==> config.mk <==
export PLATFORM = asap7
export DESIGN_NAME = counter_x
export DESIGN_NICKNAME = d
export VERILOG_FILES = /design/src/rtl/counter_x_pkg.sv /design/src/rtl/counter_chan.sv /design/src/rtl/counter_x.sv
export SDC_FILE = /design/constraint.sdc
export NUM_CORES = 1
export LEC_CHECK = 0
export ABC_AREA = 1
export BUFFER_PORTS_ARGS = -buffer_cell BUFx2_ASAP7_75t_R
export CORE_MARGIN = 2
export CORE_UTILIZATION = 56
export CORNER = BC
export CTS_BUF_LIST = BUFx8_ASAP7_75t_R
export CTS_CLUSTER_SIZE = 20
export DETAILED_ROUTE_END_ITERATION = 7
export PLACE_DENSITY = 0.75
export SYNTH_ARGS = -nofsm -noshare
export SYNTH_HDL_FRONTEND = slang
export SYNTH_SLANG_ARGS = --single-unit
==> constraint.sdc <==
# times in ps, capacitances in fF
create_clock -name clk -period 280 [get_ports clk]
set_clock_uncertainty 20 [all_clocks]
set_input_delay 70 -clock clk [delete_from_list [all_inputs] [get_ports clk]]
set_output_delay 70 -clock clk [all_outputs]
set_load 2 [all_outputs]
==> src/rtl/counter_x_pkg.sv <==
// counter_x_pkg: shared constants for the three-channel down-counter peripheral
package counter_x_pkg;
    localparam logic [1:0] MODE_ONESHOT  = 2'b00;
    localparam logic [1:0] MODE_PERIODIC = 2'b01;
    localparam logic [1:0] MODE_SQUARE   = 2'b10;
    localparam logic [1:0] CH0     = 2'd0;
    localparam logic [1:0] CH1     = 2'd1;
    localparam logic [1:0] CH2     = 2'd2;
    localparam logic [1:0] CH_CTRL = 2'd3;
    localparam int CTRL_W = 12;
endpackage

==> src/rtl/counter_chan.sv <==
// counter_chan: one 32-bit down-counter channel with one-shot, periodic and square modes
module counter_chan
    import counter_x_pkg::*;
(
    input  logic        clk,
    input  logic        rst,
    input  logic        tick,
    input  logic        load_we,
    input  logic [31:0] load_val,
    input  logic        en,
    input  logic [1:0]  mode,
    input  logic        mode_chg,
    output logic [31:0] count,
    output logic        out
);
    logic [31:0] load;
    logic act, last, reload;
    assign act    = tick && en && load != 32'd0;
    assign last   = count <= 32'd1;
    assign reload = mode == MODE_PERIODIC || mode == MODE_SQUARE;
    // mode 2'b11 falls through to one-shot behaviour
    always_ff @(posedge clk or negedge rst) begin
        if (!rst) begin
            load  <= '0;
            count <= '0;
            out   <= 1'b0;
        end else if (load_we) begin
            load  <= load_val;
            count <= load_val;
            if (mode != MODE_SQUARE) out <= 1'b0;
        end else begin
            if (act) count <= !last ? count - 32'd1 : reload ? load : 32'd0;
            if (mode_chg) out <= 1'b0;
            else if (mode == MODE_PERIODIC) out <= act && last;
            else if (mode == MODE_SQUARE) out <= out ^ (act && last);
            else if (act && last) out <= 1'b1;
        end
    end
endmodule

==> src/rtl/counter_x.sv <==
// counter_x: three-channel programmable down-counter with shared prescaler,
// control register, write demux and combinational read mux
module counter_x
    import counter_x_pkg::*;
#(
    parameter int PRESC_DIV = 1,
    parameter int PRESC_W   = 16
) (
    input  logic        clk,
    input  logic        rst,
    input  logic        counter_we,
    input  logic [1:0]  counter_ch,
    input  logic [31:0] counter_val,
    output logic [31:0] counter_out,
    output logic        counter0_out,
    output logic        counter1_out,
    output logic        counter2_out
);
    localparam logic [PRESC_W-1:0] PRESC_LAST = PRESC_W'(PRESC_DIV - 1);
    logic [PRESC_W-1:0] presc;
    logic [CTRL_W-1:0]  ctrl;
    logic [31:0]        count [3];
    logic [2:0]         done;
    logic               tick, ctrl_we;
    assign tick    = presc == PRESC_LAST;
    assign ctrl_we = counter_we && counter_ch == CH_CTRL;
    always_ff @(posedge clk or negedge rst) begin
        if (!rst) begin
            presc <= '0;
            ctrl  <= '0;
        end else begin
            presc <= tick ? '0 : presc + 1'b1;
            if (ctrl_we) ctrl <= counter_val[CTRL_W-1:0];
        end
    end
    for (genvar i = 0; i < 3; i++) begin : g_chan
        counter_chan u_chan (
            .clk     (clk),
            .rst     (rst),
            .tick    (tick),
            .load_we (counter_we && counter_ch == 2'(i)),
            .load_val(counter_val),
            .en      (ctrl[4*i]),
            .mode    (ctrl[4*i+2:4*i+1]),
            .mode_chg(ctrl_we && counter_val[4*i+2:4*i+1] != ctrl[4*i+2:4*i+1]),
            .count   (count[i]),
            .out     (done[i])
        );
    end
    assign counter_out = counter_ch == CH0 ? count[0] :
                         counter_ch == CH1 ? count[1] :
                         counter_ch == CH2 ? count[2] : {{(32-CTRL_W){1'b0}}, ctrl};
    assign {counter2_out, counter1_out, counter0_out} = done;
endmodule

==> impl_results.md, run 1 <==
- Crit path capture type: output pin
- M4 Use GR: 4.31%
- Largest net degree at the start of global routing: 65
- Clk sinks: 223
- Setup_tns: -18.1 ps
- # rows: 74
- Grt peak-use layer: M2
- Period utilization: 102%
- Ports: 72
- Post-synth top cells: 234 x NAND2x1, 228 x INVx1, 223 x DFFASRHQNx1
- RSZ-0062 raised after global routing: true
- HPWL after detailed placement: 4860 um
- Slew HR: 49.2%
- P_sw: 0.00252 W
- Die height: 24.2 um
- Mapped Area: 228 um^2
- Sw frac: 43.3%
- M3 Use GR: 26.7%
- Yosys reg bits: 223
- Top post-synthesis cells by area: DFFASRHQNx1 37%, NAND2x1 9.0%, OAI21x1 7.0%, NOR2x1 6.0%, AOI21x1 5.0%
- Vias: 18.0k
- Area growth, synth to finish: 16.7%
- PortBufs: 71
- Routed Antenna Nets: 0
- Flop pwr share: 29.6%
- Final core occ: 66.3%
- Wire per inst: 2.73 um
- Max-slew violation count: 0
- MaxCap Viol Count: 0
- Final #Nets: 2190
- # DRC: 0
- Least-Margin Pin Slew: 163 ps
- Die area: 584 um^2
- Hold Fails Final Rpt: 0
- Syn_area_per_cell: 0.131 um^2
- Setup Crit Path Kind: reg -> out
- Fmax: 3500 MHz
- TritonCTS clock tree: done
- Top-count cell post-synth: NAND2x1
- Worst path arrival time: 196 ps
- Initial Util: 56.8%
- Synth top area share: 37.1%
- Core area: 401 um^2
- Max clock buf depth: 3
- # fillers: 2147
- Seq/Total Area, Yosys: 37.1%
- All-layer global routing usage: 12.7%
- Failing checks: setup timing
- CTS H-tree lvls: 1
- Crit path max fanout: 2
- Die W: 24.2 um
- TritonRoute pass-1 iters: 4
- Unique masters post-synth: 35
- Antenna diode count: 0
- Grt ovf: 0
- Number of global-route vias before repair: 15.8k
- Hold WS: 5.06 ps
- Clk Latency, worst-skew pair: 66 ps
- Startpoint types: register
- Comb pwr share: 52.6%
- Share of synthesized registers carrying an async set or reset: 100%
- Hold path cells: 3
- Vias per std cell: 7.75
- Layout cell share with drive strength beyond 1: 24.6%
- Status: complete, but fails checks
- Worst VDD drop: 0.00609 V
- Cell leakage power: 140 nW
- Cts bufs inserted: 28
- Final setup viols: 14
- Iteration-0 DRC Markers: 492
- Clock slew at reported path FFs: 12 ps
- Cell accounting for the most synthesized area: DFFASRHQNx1
- Fin worst setup slack: -5.92 ps
- Gp weighted congestion: 0.634
- Worst min-delay path category: in -> reg
- Synth Flop Type: DFFASRHQNx1
- First-pass GRT wire length: 9340 um
- M2 Use GR: 28.4%
- Power share of the clock group: 17.8%
- Routed WL: 6340 um
- Yosys Warn Count: 1
- Reg2reg path depth: 12
- P per Cell Area: 21900 nW/um^2
- Tmin final: 286 ps
- Post-Synthesis Cells: 1739
- Critical Path RT: 190 ps
- Int Power: 0.00331 W
- Root buffer cell: BUFx8
## worst max-delay path, stage by stage, from the launching register on
cell,delay [ps]
DFFASRHQNx1,44
BUFx3,19
INVx3,7
NAND2x1,6
OA211x2,26
OAI22x1,9
BUFx3,16
## power groups by stage
stage | sequential, W | combinational (W) | clock (W)
finish | 0.00172 | 0.00307 | 0.00104
global route | 0.00174 | 0.00317 | 0.00108
CTS | 0.00172 | 0.00298 | 0.00103
detailed placement | 0.00177 | 0.00279 | 0
global placement | 0.00177 | 0.00276 | 0
floorplan | 0.00178 | 0.00220 | 0
## state kept, by name (all words and copies together) (netlist names)
register,count
g_chan.u_chan.out,3
g_chan.u_chan.count,96
g_chan.u_chan.load,96
ctrl,12
presc,16
## final timing paths
| check | end | slack, ps | from |
|---|---|---|---|
| max in group asynchronous | g_chan[2].u_chan.count[31] | 138 | rst |
| worst min-delay path | g_chan[2].u_chan.count[15] | 5 | counter_val[15] |
| worst max-delay path | counter_out[9] | -6 | g_chan[2].u_chan.count[9] |
| min in group asynchronous | g_chan[0].u_chan.count[25] | 6 | rst |
| worst max register to register | g_chan[2].u_chan.count[25] | 5 | g_chan[2].u_chan.count[9] |
| worst min register to register | g_chan[0].u_chan.load[11] | 22 | g_chan[0].u_chan.load[11] |
## layout make-up
| type | count | area, um^2 | share of cell area [%] |
|---|---|---|---|
| Multi-Input combinational cell | 1201 | 127 | 47.9 |
| Clock buffer | 34 | 5.95 | 2.24 |
| Tap cell | 148 | 4.32 | 1.62 |
| Tie cell | 223 | 9.75 | 3.67 |
| Timing Repair Buffer | 233 | 21.6 | 8.13 |
| Sequential cell | 223 | 84.5 | 31.8 |
| Inverter | 243 | 11.4 | 4.27 |
| Clock inverter | 18 | 1.01 | 0.378 |
## logic make-up after synthesis
logic type | Yosys count | share of synthesized area (%)
compound gates | 508 | 25.1
xor+xnor | 62 | 4.36
buf+inv | 314 | 7.19
flops | 223 | 37.1
other cells | 1 | 0.0192
simple gates | 631 | 26.3
## metal layers
layer,wire [um],share of wire [%],vias up
M1,-,-,6343
M2,1950,31,9965
M3,3200,50,1543
M4,1040,16,143
M5,159,2.5,0
M6,0,0,0
M7,0,0,-
## cells in the final DEF, fill, tap and decap left out, types with 43 or more instances in the layout
| cell type | n |
|---|---|
| NAND2x1 | 233 |
| DFFASRHQNx1 | 223 |
| TIEHIx1 | 223 |
| INVx1 | 202 |
| NOR2x1 | 153 |
| BUFx3 | 149 |
| OAI21x1 | 137 |
| AO21x1 | 130 |
| AOI21x1 | 98 |
| AND3x1 | 96 |
| XOR2x2 | 57 |
| INVx2 | 54 |
| BUFx2 | 52 |
| OA21x2 | 43 |
## stage by stage
| step | setup slack, ps | std cells | area, um^2 | total power (W) |
|---|---|---|---|---|
| floorplan | 7.06 | 1961 | 238 | 0.00398 |
| detailed placement | -10.9 | 2218 | 253 | 0.00456 |
| finish | -5.92 | 2323 | 266 | 0.00583 |
| global placement | -9.68 | 2218 | 253 | 0.00453 |
| global route | -11.3 | 2323 | 266 | 0.00599 |
| CTS | -6.06 | 2310 | 264 | 0.00573 |
## repair_timing
action | in CTS | in global routing
resized for setup | 49 | 36
hold endpoints to repair | 17 | 0
pin swaps | 0 | 15
setup buffers | 38 | 12
setup endpoints to repair | 32 | 35
cloned | 1 | 2
hold buffers | 1 | 0
(Power assumes the default switching activity.)
==> run 2, diff against run 1 <==
CORE_UTILIZATION = 45   (was 56)
PLACE_DENSITY = 0.63   (was 0.75)
SLEW_MARGIN = 15   (was default)
==> run 2 against run 1 <==
  * The run still ends with setup timing unresolved
  * Core utilization is 12 points lower
  * Largest power group unchanged
  * Die area is 20% higher
  * Sequential share of layout area is 0.32 points lower
  * Flip-flop and latch count stayed put
==> impl_results.md, run 2 (synthesis gave the netlist of run 1 again) <==
- Status: complete, but fails checks
- Failing checks: setup timing
- CTS H-tree lvls: 1
- PortBufs: 71
- Commonest non-fill, non-tap cells in the layout: 233 x NAND2x1, 223 x DFFASRHQNx1, 223 x TIEHIx1, 200 x INVx1, 153 x BUFx3
- Slew HR: 66.5%
- Startpoint types: input pin
- Routed Antenna Nets: 0
- TritonCTS clock tree: done
- Setup Crit Path Kind: in -> out
- Worst VDD drop: 0.00622 V
- P per Cell Area: 22000 nW/um^2
- Wire per inst: 2.88 um
- Least-Margin Pin Slew: 107 ps
- Initial Util: 45.9%
- Power share of the clock group: 18.3%
- Commonest non-fill, non-tap cell in the layout: NAND2x1
- Crit path capture type: output pin
- Comb pwr share: 52.6%
- Hold WS: 5.32 ps
- Largest net degree at the start of global routing: 41
- Vias: 18.2k
- Area growth, synth to finish: 17.8%
- Max clock buf depth: 3
- # rows: 82
- Routed WL: 6760 um
- Number of global-route vias before repair: 15.7k
- Flop pwr share: 29.1%
- TritonRoute pass-1 iters: 4
- Period utilization: 103%
- Iteration-0 DRC Markers: 426
- CP delay by family, top: buffers and inverters
- Sequence of cells on the critical path: BUFx12f > INVx3 > NOR2x2 > BUFx6f > NAND2x1 > OA211x2 > OAI22x1 > BUFx3
- Setup_tns: -97.8 ps
- All-layer global routing usage: 11.3%
- Tmin final: 288 ps
- Critical Path RT: 190 ps
- Worst path arrival time: 198 ps
- Crit-path slowest cell: OA211x2
- Vias per std cell: 7.74
- Antenna diode count: 0
- HPWL after detailed placement: 5180 um
- Die height: 26.5 um
- Cts bufs inserted: 28
- Dpl ws: -22.1 ps
- Max-slew violation count: 0
- Clock slew at reported path FFs: 12 ps
- First-pass GRT wire length: 9810 um
- Layout cell share with drive strength beyond 1: 24.7%
- Sw frac: 43.1%
- Hold Fails Final Rpt: 0
- Biggest regs: g_chan.u_chan.count: 96 flops, g_chan.u_chan.load: 96 flops, presc: 16 flops
- Die area: 703 um^2
- P_sw: 0.00254 W
- Die W: 26.5 um
- Int Power: 0.00337 W
- # DRC: 0
- RSZ-0062 raised after global routing: true
- Final #Nets: 2202
- Max incr delay on CP: 28 ps
- Final setup viols: 23
- Fmax: 3470 MHz
- Clk Latency, worst-skew pair: 66 ps
- Worst min-delay path category: in -> reg
- Critical path buffer and inverter count: 4
- Fin worst setup slack: -7.81 ps
- Cell leakage power: 141 nW
- Final core occ: 54.1%
- MaxCap Viol Count: 0
- Crit path max fanout: 8
- Clk sinks: 223
- Fin area: 269 um^2
- Dpl cell area: 253 um^2
- Ports: 72
- Gp weighted congestion: 0.608
- Root buffer cell: BUFx8
- Grt ovf: 0
- Core area: 496 um^2
==> run 2: cell types whose count changed in the layout (fill, tap and decap cells not counted), sizes merged <==
cell and delta:
BUF +14, INV -2
==> run 2: power groups by stage <==
stage                     Clock, W  Combinational (W)  Sequential [W]
final                      0.00108            0.00311         0.00172
after global placement           0            0.00282         0.00176
after global routing       0.00113            0.00322         0.00174
after floorplan                  0            0.00220         0.00178
after detailed placement         0            0.00283         0.00177
after CTS                  0.00109            0.00301         0.00172
==> run 2: area by class of cell <==
type / count / area, um^2
well taps: 164 / 4.78
tie cells: 223 / 9.75
fillers: 2656 / 228
flip-flops and latches: 223 / 84.5
clock inverters: 16 / 1.01
inverters: 243 / 11.4
repair buffers: 245 / 23.5
multi-input cells: 1201 / 127
clock buffers: 36 / 6.30
==> run 2: per-layer routing <==
metal  up-vias  wire length [um]  part of all wire, %  GRT usage, %
M1        6367                 -                    -             -
M2       10266              2350                   35          26.4
M3        1413              3350                   50          23.3
M4         144               855                   13          2.88
M5           0               203                  3.0          2.37
M6           0                 0                    0             0
M7           -                 0                    0             0
==> run 2: worst paths after layout <==
| path | to | slack, ps | startpoint | cells past startpoint |
|---|---|---|---|---|
| min in group asynchronous | g_chan[2].u_chan.count[11] | 6 | rst | 2 |
| max in group asynchronous | g_chan[0].u_chan.count[7] | 151 | rst | 3 |
| setup reg to reg | g_chan[2].u_chan.count[25] | 4 | g_chan[2].u_chan.count[10] | 11 |
| setup / recovery | counter_out[1] | -8 | counter_ch[1] | 8 |
| hold reg to reg | g_chan[0].u_chan.load[9] | 21 | g_chan[0].u_chan.load[9] | 1 |
| hold / removal | ctrl[4] | 5 | counter_val[4] | 2 |
==> run 2: timing repair <==
action                                  in CTS  in global routing
hold buffers                                 1                  0
endpoints found under the setup margin      32                 32
gates resized for setup                     67                 31
cloned                                       4                  2
setup buffers                               34                 25
pin swaps                                    6                 20
hold endpoints to repair                    19                  0
==> run 2: per-stage QoR <==
stage	instances	power, W
detailed placement	2236	0.00460
global placement	2236	0.00458
global route	2351	0.00609
floorplan	1961	0.00398
CTS	2326	0.00582
finish	2351	0.00591
